The PDK used here is IHP SG13G2 with a modified .lib file: the timing, capacitance and power values were changed, while the .lef, .gds and wire RC files are unchanged. All results below are for the modified .lib, and differ from what the original PDK gives.

## config.mk

```make
export PLATFORM = ihp-sg13g2
export DESIGN_NAME = seq_pipe_delay_elastic
export DESIGN_NICKNAME = d
export VERILOG_FILES = /design/src/rtl/seq_pipe_delay_elastic_pkg.sv /design/src/rtl/seq_pipe_delay_elastic_stage.sv /design/src/rtl/seq_pipe_delay_elastic.sv
export SDC_FILE = /design/constraint.sdc
export NUM_CORES = 1
export LEC_CHECK = 0
export BUFFER_PORTS_ARGS = -buffer_cell sg13g2_buf_1
export CORE_AREA = 18 18 104 107
export CTS_BUF_LIST = sg13g2_buf_8
export DETAILED_ROUTE_END_ITERATION = 16
export DIE_AREA = 0 0 122 125
export LIB_FILES = /design/modified/sg13g2_stdcell_typ_1p20V_25C.lib
export PLACE_DENSITY = 0.72
export SETUP_SLACK_MARGIN = 0.4
export SKIP_CTS_REPAIR_TIMING = 1
export SYNTH_ARGS = -nofsm -noshare
export SYNTH_HDL_FRONTEND = slang
export SYNTH_SLANG_ARGS = --single-unit
```

## constraint.sdc

```tcl
create_clock -name clk -period 2.1 [get_ports clk]
set_clock_uncertainty 0.2 [all_clocks]
set_input_delay 0.42 -clock clk [delete_from_list [all_inputs] [get_ports clk]]
set_output_delay 0.42 -clock clk [all_outputs]
set_load 0.02 [all_outputs]
```

## src/rtl/seq_pipe_delay_elastic_pkg.sv

```systemverilog
// rtl/seq_pipe_delay_elastic_pkg.sv - shared helpers for the elastic delay pipeline
package seq_pipe_delay_elastic_pkg;

  // A handshake transfer happens only when both sides agree in the same cycle.
  function automatic logic fire(input logic val, input logic rdy);
    return val & rdy;
  endfunction

endpackage

```

## src/rtl/seq_pipe_delay_elastic_stage.sv

```systemverilog
// rtl/seq_pipe_delay_elastic_stage.sv - one elastic stage: data reg, valid bit, local ready
module seq_pipe_stage
  import seq_pipe_delay_elastic_pkg::*;
#(
  parameter int NBITS = 8
) (
  input  logic             clk,
  input  logic             reset_n,
  input  logic             flush,
  input  logic             up_valid,
  input  logic [NBITS-1:0] up_data,
  input  logic             dn_ready,
  output logic             ready,
  output logic             valid,
  output logic [NBITS-1:0] data
);

  logic             valid_q, valid_d;
  logic [NBITS-1:0] data_q, data_d;
  logic             load;

  // Ready when empty or when the occupant leaves this cycle; an empty stage
  // always absorbs, which is what collapses bubbles behind a stall.
  always_comb begin
    ready   = !valid_q || dn_ready;
    load    = fire(up_valid, ready) && !flush;
    valid_d = valid_q;
    data_d  = data_q;
    if (flush) begin
      valid_d = 1'b0;
    end else if (ready) begin
      valid_d = up_valid;
    end
    if (load) begin
      data_d = up_data;
    end
  end

  // Valid bit is the only state that reset has to clear.
  always_ff @(posedge clk or negedge reset_n) begin
    if (!reset_n) begin
      valid_q <= 1'b0;
    end else begin
      valid_q <= valid_d;
    end
  end

  // Data is qualified by valid, so it is left unreset.
  always_ff @(posedge clk) begin
    data_q <= data_d;
  end

  assign valid = valid_q;
  assign data  = data_q;

endmodule

```

## src/rtl/seq_pipe_delay_elastic.sv

```systemverilog
// rtl/seq_pipe_delay_elastic.sv - NSTAGES-deep elastic delay pipeline with occupancy count
module seq_pipe_delay_elastic
  import seq_pipe_delay_elastic_pkg::*;
#(
  parameter int NBITS   = 8,
  parameter int NSTAGES = 4
) (
  input  logic                         clk,
  input  logic                         reset_n,
  input  logic                         flush,
  input  logic                         in_val,
  output logic                         in_rdy,
  input  logic [NBITS-1:0]             in_,
  output logic                         out_val,
  input  logic                         out_rdy,
  output logic [NBITS-1:0]             out,
  output logic [$clog2(NSTAGES+1)-1:0] count
);

  localparam int CW = $clog2(NSTAGES + 1);

  logic [NSTAGES-1:0] st_valid;
  logic [NSTAGES-1:0] st_ready;
  logic [NSTAGES-1:0] up_valid;
  logic [NSTAGES-1:0] dn_ready;
  logic [NBITS-1:0]   st_data [NSTAGES];
  logic [NBITS-1:0]   up_data [NSTAGES];

  logic          in_fire;
  logic          out_fire;
  logic [CW-1:0] count_q, count_d;

  for (genvar i = 0; i < NSTAGES; i++) begin : g_stage
    if (i == 0) begin : g_head
      assign up_valid[i] = in_val;
      assign up_data[i]  = in_;
    end else begin : g_link
      assign up_valid[i] = st_valid[i-1];
      assign up_data[i]  = st_data[i-1];
    end

    if (i == NSTAGES - 1) begin : g_tail
      assign dn_ready[i] = out_rdy;
    end else begin : g_mid
      assign dn_ready[i] = st_ready[i+1];
    end

    seq_pipe_stage #(
      .NBITS(NBITS)
    ) u_stage (
      .clk     (clk),
      .reset_n (reset_n),
      .flush   (flush),
      .up_valid(up_valid[i]),
      .up_data (up_data[i]),
      .dn_ready(dn_ready[i]),
      .ready   (st_ready[i]),
      .valid   (st_valid[i]),
      .data    (st_data[i])
    );
  end

  // Flush blocks both interfaces; output data is zeroed whenever it is not valid.
  always_comb begin
    in_rdy   = st_ready[0] && !flush;
    out_val  = st_valid[NSTAGES-1] && !flush;
    out      = out_val ? st_data[NSTAGES-1] : '0;
    in_fire  = fire(in_val, in_rdy);
    out_fire = fire(out_val, out_rdy);
  end

  // Occupancy tracks accepted minus delivered words; flush empties the pipe.
  always_comb begin
    count_d = count_q;
    if (flush) begin
      count_d = '0;
    end else if (in_fire && !out_fire) begin
      count_d = count_q + CW'(1);
    end else if (out_fire && !in_fire) begin
      count_d = count_q - CW'(1);
    end
  end

  // Occupancy register.
  always_ff @(posedge clk or negedge reset_n) begin
    if (!reset_n) begin
      count_q <= '0;
    end else begin
      count_q <= count_d;
    end
  end

  assign count = count_q;

endmodule
```

## ihp-sg13g2_excerpts/config.mk

```make
# From ihp-sg13g2/config.mk (excerpt)
# The design's config.mk overrides what is set with ?=.
export DONT_USE_CELLS += \
sg13g2_lgcp_1 \
sg13g2_sighold \
sg13g2_slgcp_1 \
sg13g2_dfrbp_2
export MIN_ROUTING_LAYER    ?= Metal2
export MAX_ROUTING_LAYER    ?= Metal5
```

## ihp-sg13g2_excerpts/tech.lef

```lef
# From ihp-sg13g2/lef/sg13g2_tech.lef (excerpt)
LAYER Metal2
  TYPE ROUTING ;
  DIRECTION VERTICAL ;
  PITCH 0.48 ;
  WIDTH 0.20 ;
END Metal2
LAYER Metal3
  TYPE ROUTING ;
  DIRECTION HORIZONTAL ;
  PITCH 0.42 ;
  WIDTH 0.20 ;
END Metal3
LAYER Metal4
  TYPE ROUTING ;
  DIRECTION VERTICAL ;
  PITCH 0.48 ;
  WIDTH 0.20 ;
END Metal4
LAYER Metal5
  TYPE ROUTING ;
  DIRECTION HORIZONTAL ;
  PITCH 0.42 ;
  WIDTH 0.20 ;
END Metal5
# From ihp-sg13g2/lef/sg13g2_stdcell.lef (excerpt)
SITE CoreSite
  CLASS CORE ;
  SIZE 0.48 BY 3.78 ;
END CoreSite
```

## ihp-sg13g2_excerpts/setRC.tcl

```tcl
# From ihp-sg13g2/setRC.tcl (excerpt)
# Resistance in kohm and capacitance in pF, per um of wire. Final timing uses extracted values instead.
set_layer_rc -layer Metal2 -resistance 2.53519E-03 -capacitance 1.69121E-04
set_layer_rc -layer Metal3 -resistance 1.54329E-03 -capacitance 1.82832E-04
set_layer_rc -layer Metal4 -resistance 6.31424E-04 -capacitance 1.66454E-04
set_layer_rc -layer Metal5 -resistance 6.84051E-04 -capacitance 8.57431E-05
set_wire_rc -signal -resistance 2.07259E-03 -capacitance 1.73072E-04
set_wire_rc -clock -resistance 2.48603E-03 -capacitance 1.44812E-04
```

## ihp-sg13g2_excerpts/modified/cells.lib

```liberty
/* modified .lib: these are not the original PDK's values */
/* Excerpt of the modified library that the flow read. Cells: for some kinds of gate, the type with
   the most total area after synthesis of run 1. It also covers part of the worst setup path after
   layout of run 1. Some of that path's arcs have their delay table, with only the index points near
   the path's slews and loads. The other tables are samples, cut to their first index points. Other
   cells, attributes and tables are omitted. */
/* /design/modified/sg13g2_stdcell_typ_1p20V_25C.lib (modified) */
library (sg13g2_stdcell_typ_1p20V_25C) {
  delay_model : table_lookup;
  capacitive_load_unit (1,pf);
  leakage_power_unit : "1pW";
  time_unit : "1ns";
  voltage_unit : "1V";
  nom_voltage : 1.2;
  power_lut_template (POWER_7x7ds1) {
    variable_1 : input_transition_time;
    variable_2 : total_output_net_capacitance;
  }
  lu_table_template (TIMING_DELAY_7x7ds1) {
    variable_1 : input_net_transition;
    variable_2 : total_output_net_capacitance;
  }
  power_lut_template (passive_POWER_7x1ds1) {
    variable_1 : input_transition_time;
  }
  cell (sg13g2_a21oi_1) {
    area : 9.072;
    cell_leakage_power : 217.506;
    pin (Y) {
      direction : "output";
      function : "!((A1*A2)+B1)";
      max_capacitance : 0.3;
      timing () {
        related_pin : "A1";
        timing_sense : negative_unate;
        timing_type : combinational;
        cell_rise (TIMING_DELAY_7x7ds1) {
          index_1 ("0.0186, 0.0966");
          index_2 ("0.001, 0.0234, 0.039");
          values ( \
            "0.0408119, 0.155472, 0.2338", \
            "0.0632036, 0.183711, 0.262409" \
          );
        }
      }
    }
    pin (A1) {
      direction : "input";
      capacitance : 0.00430991;
    }
    pin (A2) {
      direction : "input";
      capacitance : 0.00436077;
    }
    pin (B1) {
      direction : "input";
      capacitance : 0.00411595;
    }
  }
  cell (sg13g2_and2_1) {
    area : 9.072;
    cell_leakage_power : 257.331;
    pin (X) {
      direction : "output";
      function : "(A*B)";
      max_capacitance : 0.3;
      internal_power () {
        related_pin : "B";
        rise_power (POWER_7x7ds1) {
          index_1 ("0.0186, 0.0966");
          index_2 ("0.001, 0.0234");
          values ( \
            "0.0142238, 0.0149564", \
            "0.0137751, 0.0144309" \
          );
        }
      }
    }
    pin (A) {
      direction : "input";
      capacitance : 0.00249171;
    }
    pin (B) {
      direction : "input";
      capacitance : 0.0024854;
    }
  }
  cell (sg13g2_and4_1) {
    area : 14.5152;
    pin (X) {
      direction : "output";
      function : "(A*B*C*D)";
      max_capacitance : 0.3;
      timing () {
        related_pin : "D";
        timing_sense : positive_unate;
        timing_type : combinational;
        cell_rise (TIMING_DELAY_7x7ds1) {
          index_1 ("0.0186, 0.0966, 0.174");
          index_2 ("0.0234, 0.039, 0.0648");
          values ( \
            "0.22029, 0.265362, 0.33702", \
            "0.24834, 0.293286, 0.365084", \
            "0.269698, 0.314633, 0.38647" \
          );
        }
      }
    }
    pin (A) {
      direction : "input";
      capacitance : 0.00232237;
    }
    pin (B) {
      direction : "input";
      capacitance : 0.00244587;
    }
    pin (C) {
      direction : "input";
      capacitance : 0.00244137;
    }
    pin (D) {
      direction : "input";
      capacitance : 0.00244917;
    }
  }
  cell (sg13g2_buf_1) {
    area : 7.2576;
    cell_leakage_power : 187.539;
    pin (X) {
      direction : "output";
      function : "A";
      max_capacitance : 0.3;
      timing () {
        related_pin : "A";
        timing_sense : positive_unate;
        timing_type : combinational;
        cell_fall (TIMING_DELAY_7x7ds1) {
          index_1 ("0.0186, 0.0966");
          index_2 ("0.001, 0.0234, 0.039");
          values ( \
            "0.0411047, 0.084155, 0.111364", \
            "0.0666754, 0.110866, 0.138126" \
          );
        }
      }
    }
    pin (A) {
      direction : "input";
      capacitance : 0.00316875;
    }
  }
  cell (sg13g2_dfrbpq_1) {
    area : 48.9888;
    cell_leakage_power : 1118.03;
    pin (Q) {
      direction : "output";
      function : "IQ";
      max_capacitance : 0.3;
      timing () {
        related_pin : "CLK";
        timing_sense : non_unate;
        timing_type : rising_edge;
        cell_rise (TIMING_DELAY_7x7ds1) {
          index_1 ("0.0186, 0.0966");
          index_2 ("0.001, 0.0234");
          values ( \
            "0.165691, 0.234849", \
            "0.205516, 0.275284" \
          );
        }
      }
    }
    pin (CLK) {
      direction : "input";
      capacitance : 0.00335131;
      internal_power () {
        rise_power (passive_POWER_7x1ds1) {
          index_1 ("0.0186, 0.0966, 0.174");
          values ( \
            "0.0170121, 0.0164172, 0.0164578" \
          );
        }
      }
    }
    pin (D) {
      direction : "input";
      capacitance : 0.00171774;
    }
    pin (RESET_B) {
      direction : "input";
      capacitance : 0.00615486;
    }
    ff (IQ,IQN) {
      clear : "RESET_B'";
      clocked_on : "CLK";
      next_state : "D";
    }
  }
  cell (sg13g2_inv_1) {
    area : 5.4432;
    cell_leakage_power : 137.347;
    pin (Y) {
      direction : "output";
      function : "!(A)";
      max_capacitance : 0.3;
      timing () {
        related_pin : "A";
        timing_sense : negative_unate;
        timing_type : combinational;
        cell_rise (TIMING_DELAY_7x7ds1) {
          index_1 ("0.0186, 0.0966, 0.174");
          index_2 ("0.001, 0.0234, 0.039");
          values ( \
            "0.0230325, 0.0950845, 0.143513", \
            "0.0446134, 0.142664, 0.193023", \
            "0.0553944, 0.180354, 0.236585" \
          );
        }
      }
    }
    pin (A) {
      direction : "input";
      capacitance : 0.0031542;
    }
  }
  cell (sg13g2_mux2_1) {
    area : 18.144;
    cell_leakage_power : 517.312;
    pin (X) {
      direction : "output";
      function : "(!S*A0)+(S*A1)";
      max_capacitance : 0.3;
      timing () {
        related_pin : "A0";
        timing_sense : positive_unate;
        timing_type : combinational;
        cell_rise (TIMING_DELAY_7x7ds1) {
          index_1 ("0.0186, 0.0966, 0.174");
          index_2 ("0.001, 0.0234");
          values ( \
            "0.0513233, 0.0972002", \
            "0.0743939, 0.120487", \
            "0.0900933, 0.136767" \
          );
        }
      }
      internal_power () {
        related_pin : "S";
        rise_power (POWER_7x7ds1) {
          index_1 ("0.0186, 0.0966, 0.174");
          index_2 ("0.001, 0.0234, 0.039");
          values ( \
            "0.00907677, 0.00945737, 0.00948487", \
            "0.00898543, 0.00934673, 0.00940513", \
            "0.00895423, 0.00924473, 0.00930633" \
          );
        }
      }
    }
    pin (A0) {
      direction : "input";
      capacitance : 0.00305861;
    }
    pin (A1) {
      direction : "input";
      capacitance : 0.00317307;
    }
    pin (S) {
      direction : "input";
      capacitance : 0.00555534;
    }
  }
  cell (sg13g2_nand4_1) {
    area : 10.8864;
    cell_leakage_power : 117.212;
    pin (Y) {
      direction : "output";
      function : "!(A*B*C*D)";
      max_capacitance : 0.3;
      timing () {
        related_pin : "A";
        timing_sense : negative_unate;
        timing_type : combinational;
        cell_rise (TIMING_DELAY_7x7ds1) {
          index_1 ("0.0186, 0.0966, 0.174");
          index_2 ("0.001, 0.0234");
          values ( \
            "0.018533, 0.0617116", \
            "0.0357172, 0.0911186", \
            "0.0442487, 0.114569" \
          );
        }
      }
    }
    pin (A) {
      direction : "input";
      capacitance : 0.00344524;
    }
    pin (B) {
      direction : "input";
      capacitance : 0.00361241;
    }
    pin (C) {
      direction : "input";
      capacitance : 0.00363488;
    }
    pin (D) {
      direction : "input";
      capacitance : 0.00359921;
    }
  }
  cell (sg13g2_nor2_1) {
    area : 7.2576;
    pin (Y) {
      direction : "output";
      function : "!(A+B)";
      max_capacitance : 0.3;
      timing () {
        related_pin : "B";
        timing_sense : negative_unate;
        timing_type : combinational;
        cell_fall (TIMING_DELAY_7x7ds1) {
          index_1 ("0.174, 0.3294");
          index_2 ("0.001, 0.0234, 0.039");
          values ( \
            "0.0392714, 0.110993, 0.142695", \
            "0.0495858, 0.148002, 0.18886" \
          );
        }
      }
    }
    pin (A) {
      direction : "input";
      capacitance : 0.00316231;
    }
    pin (B) {
      direction : "input";
      capacitance : 0.00303582;
    }
  }
  cell (sg13g2_nor2b_1) {
    area : 9.072;
    cell_leakage_power : 218.833;
    pin (Y) {
      direction : "output";
      function : "!(A+!B_N)";
      max_capacitance : 0.3;
    }
    pin (A) {
      direction : "input";
      capacitance : 0.00304042;
    }
    pin (B_N) {
      direction : "input";
      capacitance : 0.00235657;
    }
  }
  cell (sg13g2_nor2b_2) {
    area : 12.7008;
    pin (Y) {
      direction : "output";
      function : "!(A+!B_N)";
      max_capacitance : 0.6;
      timing () {
        related_pin : "A";
        timing_sense : negative_unate;
        timing_type : combinational;
        cell_rise (TIMING_DELAY_7x7ds1) {
          index_1 ("0.0186, 0.0966");
          index_2 ("0.001, 0.0468, 0.078");
          values ( \
            "0.0221198, 0.120181, 0.185106", \
            "0.0369398, 0.145615, 0.210641" \
          );
        }
      }
    }
    pin (A) {
      direction : "input";
      capacitance : 0.00589852;
    }
    pin (B_N) {
      direction : "input";
      capacitance : 0.00278769;
    }
  }
  cell (sg13g2_o21ai_1) {
    area : 9.072;
    cell_leakage_power : 146.902;
    pin (Y) {
      direction : "output";
      function : "!((A1+A2)*B1)";
      max_capacitance : 0.3;
      timing () {
        related_pin : "A1";
        timing_sense : negative_unate;
        timing_type : combinational;
        cell_rise (TIMING_DELAY_7x7ds1) {
          index_1 ("0.0186, 0.0966, 0.174");
          index_2 ("0.001, 0.0234");
          values ( \
            "0.0768677, 0.257171", \
            "0.109651, 0.294437", \
            "0.130967, 0.32633" \
          );
        }
      }
    }
    pin (A1) {
      direction : "input";
      capacitance : 0.00472017;
    }
    pin (A2) {
      direction : "input";
      capacitance : 0.00467684;
    }
    pin (B1) {
      direction : "input";
      capacitance : 0.00449348;
    }
  }
  cell (sg13g2_or4_1) {
    area : 14.5152;
    cell_leakage_power : 143.966;
    pin (X) {
      direction : "output";
      function : "(A+B+C+D)";
      max_capacitance : 0.3;
      timing () {
        related_pin : "A";
        timing_sense : positive_unate;
        timing_type : combinational;
        cell_rise (TIMING_DELAY_7x7ds1) {
          index_1 ("0.0186, 0.0966");
          index_2 ("0.001, 0.0234, 0.039");
          values ( \
            "0.04053, 0.0823146, 0.108826", \
            "0.066378, 0.108071, 0.134591" \
          );
        }
      }
    }
    pin (A) {
      direction : "input";
      capacitance : 0.00289839;
    }
    pin (B) {
      direction : "input";
      capacitance : 0.00279681;
    }
    pin (C) {
      direction : "input";
      capacitance : 0.00276012;
    }
    pin (D) {
      direction : "input";
      capacitance : 0.00266816;
    }
  }
  cell (sg13g2_tiehi) {
    area : 7.2576;
    cell_leakage_power : 84.7765;
    pin (L_HI) {
      direction : "output";
      function : "1";
    }
  }
}
```

# results with the modified .lib
# Cells and area after synthesis of run 1, for the excerpt's cell types
# synth_cell_usage
cell	count	total_area_um2
dfrbpq_1	39	1910.6
mux2_1	32	580.6
and2_1	8	72.6
nand4_1	6	65.3
o21ai_1	5	45.4
or4_1	3	43.5
nor2b_1	4	36.3
nor2_1	4	29.0
a21oi_1	3	27.2
inv_1	5	27.2
buf_1	3	21.8
and4_1	1	14.5
nor2b_2	1	12.7
tiehi	1	7.3
types not in the excerpt (13)	22	232.2
all cells	137	3126.2

# Worst setup path after layout of run 1, arc by arc
# With extracted wires. A load is pins plus wire; the timer also models wire resistance, so a delay can differ from the table's value at that load.
# layout_path_start
path_kind	input to output
port_arrival_ns	0.4200
# layout_path_arcs
cell	arc	edges	input_wire_delay_ns	input_transition_ns	fanout	output_load_pF	arc_delay_ns
buf_1	A to X	fall to fall	0.0000	0.0001	3	0.0132	0.0584
nor2b_2	A to Y	fall to rise	0.0001	0.0382	5	0.0212	0.0701
and4_1	D to X	rise to rise	0.0002	0.0745	8	0.0466	0.3058
nor2_1	B to Y	rise to fall	0.0008	0.2002	1	0.0034	0.0492
buf_1	A to X	fall to fall	0.0000	0.0349	1	0.0225	0.0878
# layout_capture
arrival_ns	0.9926
required_time_ns	1.4800
slack_ns	0.4874

# results with the modified .lib
==> results of run 1 <==
## final timing paths
path | depth (start not counted) | slack (ps) | end | from
worst min-delay path | 1 | 90 | g_stage[3].u_stage.data[6] | g_stage[3].u_stage.data[6]
worst max-delay path | 5 | 490 | in_rdy | out_rdy
max in group asynchronous | 1 | 1260 | g_stage[2].u_stage.valid | reset_n
worst min register to register | 1 | 90 | g_stage[3].u_stage.data[6] | g_stage[3].u_stage.data[6]
worst max register to register | 4 | 930 | g_stage[0].u_stage.data[2] | g_stage[3].u_stage.valid
min in group asynchronous | 1 | 410 | count[2] | reset_n
## stage by stage
stage | util, % | instances
6_report | 50.1 | 201
3_3_place_gp | 47.2 | 191
4_1_cts | 50.1 | 201
5_1_grt | 50.1 | 201
3_5_place_dp | 47.2 | 191
2_1_floorplan | - | 168
## flip-flops by register name, summed over array words and instances, names as in the netlist
| register | cells |
|---|---|
| g_stage.u_stage.valid | 4 |
| g_stage.u_stage.data | 32 |
| count | 3 |
## cell families (layout without fill, tap and decap cells)
family	after synthesis	count (layout)
other	1	32
AO/OA/AOI/OAI	10	10
AND/OR/NAND/NOR	44	44
buffers and inverters	11	44
multiplexers	32	32
flip-flops	39	39
## layout make-up
class | count | area share [%]
flip-flops and latches | 39 | 51.3
clock buffers | 9 | 5.70
inverters | 5 | 0.731
multi-input cells | 86 | 30.2
clock inverters | 1 | 0.146
tie cells | 32 | 6.23
repair buffers | 29 | 5.65
## layout by cell type, fill, tap and decap left out, drive strengths merged
cell type  count
dfrbpq        39
buf           38
mux2          32
tiehi         32
and2           8
inv            6
nand4          6
o21ai          5
nor2           5
nor2b          5
nand3b         4
nand2b         4
a21oi          3
or4            3
nand3          2
nand2          2
or2            2
nor3           1
a21o           1
or3            1
a22oi          1
and4           1
## synth_stat cells (all sizes together)
master and count:
or4 3, nand4 6, o21ai 5, and2 8, and4 1, nand3b 4
dfrbpq 39, nor2 5, nand2 2, buf 6, a21o 1, tiehi 1
or2 2, a22oi 1, nand3 2, or3 1, mux2 32, a21oi 3
nor3 1, nor2b 5, nand2b 4, inv 5
## power groups by stage
stage	Sequential (mW)	Combinational (mW)	Clock (mW)
CTS	2.01	0.163	0.563
global placement	2.02	0.156	0
detailed placement	2.02	0.163	0
floorplan	2.00	0.137	0
finish	2.01	0.162	0.548
global route	2.03	0.177	0.596
## metal layers
metal	global-route usage [%]	up-vias	share of wire [%]
Metal5	0	-	0
Metal1	-	609	-
Metal2	9.75	416	57
Metal3	6.67	2	43
Metal4	0	0	0.049
## worst reg2reg max path: cells and delay by family (launching register included)
| family | cells | stage delay [ps] |
|---|---|---|
| DFF | 1 | 200 |
| and+or+nand+nor | 3 | 550 |
| muxes | 1 | 100 |
==> metrics.yaml, run 1 <==
sta:
  maxSlewViolCount: 0
  finalSetupViolations: 0
  hold_ws_ps: 87.4
  hold_viol: 0
  fmax_ghz: 0.620
  finalSetupTns_ps: 0
  tightest_slew_ps: 335
  setup_ws_ps: 487
  rsz0062_at_grt: "no"
  drv_fanout: 0
  fin_crit_ps: 1610
  fin_crit_sh_pct: 76.8
  timing.slew.headroom_pct: 86.6
clock_network:
  tritoncts: "built"
  cts_root_buf: "buf_8"
  clock_path_buffers: 2
  clk_latency_ps: 140
  htree_levels: 3
  clkTransAtPathRegs_ps: 20
  cts_sinks: 39
  numCtsBuffers: 9
detailed_routing:
  routed_via_density: 5.11
  vias: 1027
  drt_wl_total_um: 4100
  drt_iter0_markers: 23
  wl_per_cell_um: 20.4
  final_antenna_net_count: 0
  drtPass1Iterations: 3
  wl_metal2_um: 2330
  wl_metal3_um: 1770
  drc_errors: 0
  dr_wl_metal4_um: 2
power:
  cellPowerDensity_mw_per_mm2: 730
  p_int_mw: 2.38
  combPwrFrac_pct: 6.0
  clkPwrFrac_pct: 20.2
  finalPower_mw: 2.72
  p_leak_nw: 392
  p_sw_uw: 338
  switching_share_pct: 12.4
  peakVddDrop_mv: 3.26
  p_seq_share_pct: 73.9
yosys:
  ys_warn_count: 1
  ys_types: 27
  muxShareOfSynthArea_pct: 18.6
  synth.top_cell.area_share_pct: 61.1
  synth_compound_area_share_pct: 3.07
  synth_comb_area_leader: "multiplexers"
  synthSimpleGateAreaFrac_pct: 14.4
  synth.avg_cell_area_um2: 22.8
  yosysSeqAreaShare_pct: 61.1
  netlist_area_mm2: 0.00313
  synth-seq-cells: 39
  synth_xor_area_share_pct: 0
  synthCells: 137
  synth_top_area_cell: "dfrbpq_1"
  ys_top_cells_by_area: "dfrbpq_1 61%, mux2_1 19%, and2_1 2.3%"
floorplan:
  start_util_pct: 42.1
  die_h_um: 125
  io_pins: 26
  die_area_mm2: 0.0153
  die_x_um: 122
  core-area_mm2: 0.00743
  rows: 23
  tapCellCount: 0
global_route:
  grt_max_degree: 9
  grt_first_pass_wirelength_um: 6520
  grt_pass1_vias: 1101
  antenna_found_initial: 0
  grt_use_total_pct: 4.04
  gr-total-overflow: 0
setup_path:
  critPathKind: "input port to output port"
  cp_max_fo: 8
  max_stage_delay_ps: 310
  cp_cell_sequence: "buf_1 -> nor2b_2 -> and4_1 -> nor2_1 -> buf_1"
  timing.critical_path.mode_cell: "buf_1"
  crit_arrival_ps: 990
  crit_buf_inv: 2
  path_delay_family: "simple AND/OR/NAND/NOR gates"
  cp-end-kind: "output port"
  cp-start-kind: "input port"
  cp_data_required_time_ps: 1480
  cp_slowest_cell: "and4_1"
layout:
  multi_input_area_mm2: 0.00113
  areaGrowthSynthToFinish_pct: 19.2
  seqCellArea_mm2: 0.00191
  drive_above_1_share_pct: 5.97
  design_area_mm2: 0.00372
  fillCellCount: 410
  layout.nets: 215
  diodes: 0
placed_design:
  port_buffers: 25
  gp_congestion: 0.469
  hpwlAfterDp_um: 3220
  place_ws_ps: 491
  place_area_mm2: 0.00351
outcome:
  status: "completed"
min_path:
  hp-class: "flip-flop to flip-flop"
run:
  drv.max_cap_violation_count: 0
No activity file was read; power rests on OpenSTA's default activity.
==> run 2: changes to the inputs <==
clock period = 1.6 ns   (was 2.1 ns; I/O delays follow)
# results with the modified .lib
==> run 2 against run 1 <==
Against the previous run: final area increased by 6.2%; sequential cell count unchanged; clock-buffer cell count unchanged; via count rose by 8.7%; sequential power up 31%; clock power rose by 30%; critical path type unchanged; non-clock buffer count grew 9; routed wire length is 3.3% higher; combinational power is 38% higher.
==> metrics.yaml, run 2 (synthesis gave the netlist of run 1 again) <==
global_route:
  gr-total-overflow: 0  # unchanged
  antenna_found_initial: 0  # unchanged
  grt_first_pass_wirelength_um: 6980  # +7.2%
  grt_use_total_pct: 4.15  # +0.11 points
  grt_max_degree: 9  # unchanged
  grt_pass1_vias: 1156  # +5.0%
floorplan:
  die_x_um: 122  # unchanged
  io_pins: 26  # unchanged
  core-area_mm2: 0.00743  # unchanged
  start_util_pct: 42.1  # unchanged
  die_h_um: 125  # unchanged
  die_area_mm2: 0.0153  # unchanged
  tapCellCount: 0  # unchanged
  rows: 23  # unchanged
layout:
  final_common_cell: "dfrbpq_1"
  diodes: 0  # unchanged
  drive_above_1_share_pct: 17.6  # +12 points
  final_core_utilization_pct: 53.2  # +3.1 points
  layout.nets: 224  # +4.2%
  most-common-layout-cells: "38 x dfrbpq_1, 32 x mux2_1, 32 x tiehi, 24 x buf_1, 17 x buf_8"
  largest_reg_flops: 32  # unchanged
  fillCellCount: 388  # -5.4%
  design_area_mm2: 0.00396  # +6.2%
  areaGrowthSynthToFinish_pct: 26.5
clock_network:
  tritoncts: "built"
  htree_levels: 3  # unchanged
  clkTransAtPathRegs_ps: 20  # about the same
  numCtsBuffers: 9  # unchanged
  cts_root_buf: "buf_8"
  clock_path_buffers: 2  # unchanged
  clk_latency_ps: 140  # about the same
  cts_sinks: 39  # unchanged
detailed_routing:
  final_antenna_net_count: 0  # unchanged
  drtPass1Iterations: 4  # +1
  routed_via_density: 5.31  # +4.0%
  wl_per_cell_um: 20.2  # -1.1%
  dr_wl_metal4_um: 62  # +3000%
  drc_errors: 0  # unchanged
  drt_iter0_markers: 28  # +22%
  wl_metal3_um: 1830  # +3.4%
  top_layer: "Metal4"
  vias: 1116  # +8.7%
  wl_metal2_um: 2340  # +0.64%
  drt_wl_total_um: 4230  # +3.3%
power:
  p_leak_nw: 385  # -1.6%
  clkPwrFrac_pct: 19.9  # -0.3 points
  p_int_mw: 3.13  # +32%
  p_seq_share_pct: 73.9  # about the same
  p_sw_uw: 441  # +31%
  switching_share_pct: 12.3  # -0.083 points
  peakVddDrop_mv: 4.81  # +48%
  combPwrFrac_pct: 6.2  # +0.2 points
  cellPowerDensity_mw_per_mm2: 903  # +24%
min_path:
  hp-class: "flip-flop to flip-flop"
sta:
  hold_viol: 0  # unchanged
  rsz0062_at_grt: "yes"
  fin_crit_sh_pct: 77.5
  timing.slew.headroom_pct: 89.1  # +2.5 points
  hold_ws_ps: 88.4  # +0.957 ps
  maxSlewViolCount: 0  # unchanged
  finalSetupTns_ps: 0  # unchanged
  drv_fanout: 0  # unchanged
  finalSetupViolations: 0  # unchanged
  fin_crit_ps: 1240
  fmax_ghz: 0.806
  tightest_slew_ps: 272  # -62.4 ps
placed_design:
  place_area_mm2: 0.00357  # +1.7%
  port_buffers: 25  # unchanged
  hpwlAfterDp_um: 3370  # +4.8%
  gp_congestion: 0.468  # -0.13%
setup_path:
  crit_arrival_ps: 720  # -270 ps
  cp-end-kind: "output port"
  cp-start-kind: "input port"
  cp_max_fo: 5  # -3
  cp_data_required_time_ps: 1080  # -400 ps
  critPathKind: "input port to output port"
outcome:
  status: "completed"
run:
  drv.max_cap_violation_count: 0  # unchanged
==> run 2: worst max-delay path, cell delays in order <==
cell	delay, ps
buf_1	60
nor2b_2	70
and4_1	170
nor2_2	30
buf_2	70
==> run 2: power by group through the flow <==
stage | Combinational (mW) | Sequential, mW | Clock (mW)
global route | 0.246 | 2.67 | 0.762
detailed placement | 0.218 | 2.66 | 0
CTS | 0.219 | 2.65 | 0.729
global placement | 0.208 | 2.65 | 0
finish | 0.223 | 2.64 | 0.711
floorplan | 0.183 | 2.62 | 0
==> run 2: final timing paths <==
path                            slack [ps]                  startpoint  cells past startpoint                         end
worst min-delay path                    90  g_stage[3].u_stage.data[0]                      1  g_stage[3].u_stage.data[0]
worst max-delay path                   360                     out_rdy                      5                      in_rdy
max in group asynchronous              880                     reset_n                      1    g_stage[1].u_stage.valid
worst max register to register         470    g_stage[3].u_stage.valid                      6  g_stage[0].u_stage.data[3]
min in group asynchronous              300                     reset_n                      1                    count[1]
worst min register to register          90  g_stage[3].u_stage.data[0]                      1  g_stage[3].u_stage.data[0]
==> run 2: final cells by class <==
class	count	area [um2]	share of cell area (%)
Sequential cell	39	1910	48.3
Multi-Input combinational cell	86	1150	29.0
Clock buffer	9	212	5.37
Tie cell	32	232	5.87
Clock inverter	1	5.44	0.138
Timing Repair Buffer	38	417	10.6
Inverter	5	27.2	0.688
==> run 2: layer usage <==
| metal | up-vias | GRT usage, % |
|---|---|---|
| Metal3 | 23 | 6.57 |
| Metal1 | 629 | - |
| Metal5 | - | 0 |
| Metal2 | 464 | 10.4 |
| Metal4 | 0 | 0 |
==> run 2: metrics by stage <==
step	power, mW	std cells	setup slack (ps)
floorplan	2.81	168	410
global placement	2.86	196	282
detailed placement	2.88	196	274
CTS	3.59	206	252
global route	3.68	210	305
finish	3.57	210	360
==> run 3: changes to the inputs <==
ABC_AREA = 1   (was not set)
CORE_AREA = 18 18 102 105   (was 18 18 104 107)
DIE_AREA = 0 0 120 123   (was 0 0 122 125)
PLACE_DENSITY = 0.73   (was 0.72)
clock period = 1.15 ns   (was 1.6 ns; I/O delays follow)
# results with the modified .lib
==> run 3 against run 2 <==
Against the previous run: die area fell by 3.2%; first-iteration DRC count rose by 43%; cell count rose by 17%; combinational power rose by 110%; register-to-register slack got worse by 470 ps; final area rose by 6.5%; largest cell class unchanged; sequential power rose by 34%; clock power rose by 39%; core utilization rose by 7.4 points.
==> metrics.yaml, run 3 <==
setup_path:
  cp-end-kind: "flip-flop"
  max_stage_delay_ps: 200  # +30 ps
  crit_arrival_ps: 970  # +250 ps
  critPathKind: "flip-flop to flip-flop"
  rr_endpoint: "count[0]"
  cp_cell_sequence: "inv_4 -> nor2_2 -> nand4_1 -> buf_1 -> nand2_2 -> xor2_1 -> buf_1 -> mux2_1"
  cp_data_required_time_ps: 970  # -110 ps
  cp_slowest_cell: "dfrbpq_2"
  r2r_cells: 8  # +2
  timing.critical_path.mode_cell: "buf_1"
  r2r_slack_ps: 3  # -470 ps
  cp_max_fo: 4  # -1
  r2r-start: "g_stage[3].u_stage.valid"
  cp-start-kind: "flip-flop"
sta:
  hold_ws_ps: 44.8  # -43.6 ps
  drv_fanout: 0  # unchanged
  hold_viol: 0  # unchanged
  finalSetupViolations: 0  # unchanged
  fin_crit_sh_pct: 99.7
  maxSlewViolCount: 0  # unchanged
  setup_ws_ps: 2.97  # -357 ps
  fmax_ghz: 0.872
  rsz0062_at_grt: "yes"
  timing.slew.headroom_pct: 91.9  # +2.8 points
  tightest_slew_ps: 203  # -69.9 ps
  fin_crit_ps: 1150
clock_network:
  cts_sinks: 39  # unchanged
  clk_latency_ps: 140  # about the same
  cts_root_buf: "buf_8"
  clkTransAtPathRegs_ps: 20  # about the same
  numCtsBuffers: 9  # unchanged
  clock_path_buffers: 2  # unchanged
  tritoncts: "built"
  htree_levels: 3  # unchanged
detailed_routing:
  drc_errors: 0  # unchanged
  vias: 1150  # +3.0%
  drt_wl_total_um: 4470  # +5.7%
  wl_per_cell_um: 18.2  # -9.8%
  wl_metal3_um: 1800  # -1.6%
  drtPass1Iterations: 4  # unchanged
  wl_metal2_um: 2630  # +12%
  drt_iter0_markers: 40  # +43%
  final_antenna_net_count: 0  # unchanged
  dr_wl_metal4_um: 44  # -29%
  routed_via_density: 4.67  # -12%
yosys:
  yosysSeqAreaShare_pct: 63.1  # +2.0 points
  ys.flop_type: "dfrbpq_1"
  synthTopCellsByCount: "39 x dfrbpq_1, 18 x inv_1, 16 x nand2_1, 16 x nor2_1"
  netlist_area_mm2: 0.00303  # -3.1%
  synth_most_common_cell: "dfrbpq_1"
  ys_warn_count: 1  # unchanged
  synth-seq-cells: 39  # unchanged
  ys_types: 20  # -26%
  synth.top_cell.area_share_pct: 63.1  # +2.0 points
  synthCells: 153  # +12%
  ys_top_cells_by_area: "dfrbpq_1 63%, mux2_1 6.6%, mux2_2 5.3%"
  synth.avg_cell_area_um2: 19.8  # -13%
  synth_top_area_cell: "dfrbpq_1"
power:
  p_sw_uw: 673  # +53%
  peakVddDrop_mv: 5.87  # +22%
  switching_share_pct: 13.5  # +1.1 points
  p_seq_share_pct: 70.7  # -3.2 points
  clkPwrFrac_pct: 19.8  # about the same
  combPwrFrac_pct: 9.5  # +3.3 points
  p_leak_nw: 321  # -17%
  p_int_mw: 4.33  # +38%
  finalPower_mw: 5.00  # +40%
  cellPowerDensity_mw_per_mm2: 1190  # +31%
floorplan:
  start_util_pct: 43.6  # +1.5 points
  tapCellCount: 0  # unchanged
  io_pins: 26  # unchanged
  rows: 22  # -4.3%
  core-area_mm2: 0.00695  # -6.5%
  die_area_mm2: 0.0148  # -3.2%
  die_x_um: 120  # -1.6%
  die_h_um: 123  # -1.6%
global_route:
  antenna_found_initial: 0  # unchanged
  gr-total-overflow: 0  # unchanged
  grt_pass1_vias: 1118  # -3.3%
  grt_use_total_pct: 4.11  # -0.041 points
  grt_first_pass_wirelength_um: 6540  # -6.4%
  grt_max_degree: 9  # unchanged
min_path:
  min_from: "in_[0]"
  hold_path_end: "g_stage[0].u_stage.data[0]"
  min_delay_path_depth: 2  # +1
  hp-class: "input port to flip-flop"
layout:
  design_area_mm2: 0.00421  # +6.5%
  final_core_utilization_pct: 60.7  # +7.4 points
  largest_reg_flops: 32  # unchanged
  areaGrowthSynthToFinish_pct: 39.1
  layout.nets: 260  # +16%
  drive_above_1_share_pct: 31.7  # +14 points
  diodes: 0  # unchanged
  final_common_cell: "dfrbpq_1"
  most-common-layout-cells: "35 x dfrbpq_1, 32 x tiehi, 28 x buf_1, 20 x buf_8, 15 x inv_1"
placed_design:
  hpwlAfterDp_um: 3090  # -8.4%
  port_buffers: 25  # unchanged
  gp_congestion: 0.469  # +0.21%
  place_ws_ps: -12.8  # -287 ps
  place_area_mm2: 0.00362  # +1.6%
run:
  drv.max_cap_violation_count: 0  # unchanged
outcome:
  status: "completed"
-- run 3: cell count changes in the layout (fill, tap and decap cells not counted), moves of 7 or more --
| cell | delta |
|---|---|
| mux2_1 | -21 |
| buf_2 | +7 |
| nand2_1 | +12 |
| inv_1 | +9 |
| mux2_2 | +8 |
| and2_2 | -8 |
| nor2_2 | +10 |
-- run 3: worst max path at each step --
| stage | cells past startpoint | startpoint | endpoint | slack (ps) |
|---|---|---|---|---|
| after global routing | 8 | g_stage[3].u_stage.valid | count[0] | -60 |
| after floorplan | 6 | out_rdy | count[0] | -20 |
| after detailed placement | 11 | out_rdy | count[2] | -10 |
| final | 8 | g_stage[3].u_stage.valid | count[0] | 3 |
| after global placement | 7 | flush | count[0] | -20 |
| after CTS | 6 | g_stage[3].u_stage.valid | in_rdy | -40 |
-- run 3: through the flow --
stage	std cells	TNS, ps
after floorplan	184	-17.0
after global routing	246	-198
after detailed placement	220	-12.8
after CTS	230	-42.0
after global placement	220	-15.6
final	246	0
-- run 3: power groups by stage --
stage,clock network (mW),registers [mW],logic [mW]
after global routing,1.08,3.56,0.521
after detailed placement,0,3.54,0.402
final,0.991,3.53,0.473
after global placement,0,3.54,0.393
after CTS,1.02,3.53,0.404
after floorplan,0,3.52,0.327
-- run 3: layer usage --
| metal | up-vias | track usage, % | part of all wire [%] |
|---|---|---|---|
| Metal5 | - | 0 | 0 |
| Metal4 | 0 | 0 | 0.98 |
| Metal3 | 10 | 6.32 | 40 |
| Metal2 | 451 | 10.5 | 59 |
| Metal1 | 689 | - | - |
-- run 3: logic make-up (layout without fill, tap and decap cells) --
family / Yosys count / after routing / synth area share, %
flops: 39 / 39 / 63.1
simple gates: 52 / 52 / 14.2
mux: 19 / 19 / 11.9
buf+inv: 22 / 84 / 4.31
compound gates: 19 / 19 / 5.81
xor+xnor: 1 / 1 / 0.479
other cells: 1 / 32 / 0.240
-- run 3: cell type report --
cell class	instances	area, um2
clock buffers	9	212
clock inverters	1	5.44
fillers	350	2730
inverters	19	123
multi-input cells	91	1070
flip-flops and latches	39	1920
tie cells	32	232
repair buffers	55	655
-- run 3: critical path, delay by kind of cell (launching register included) --
| family | cells | cell delay [ps] |
|---|---|---|
| flops | 1 | 200 |
| xor+xnor | 1 | 200 |
| simple gates | 3 | 150 |
| buf+inv | 3 | 210 |
| mux | 1 | 60 |
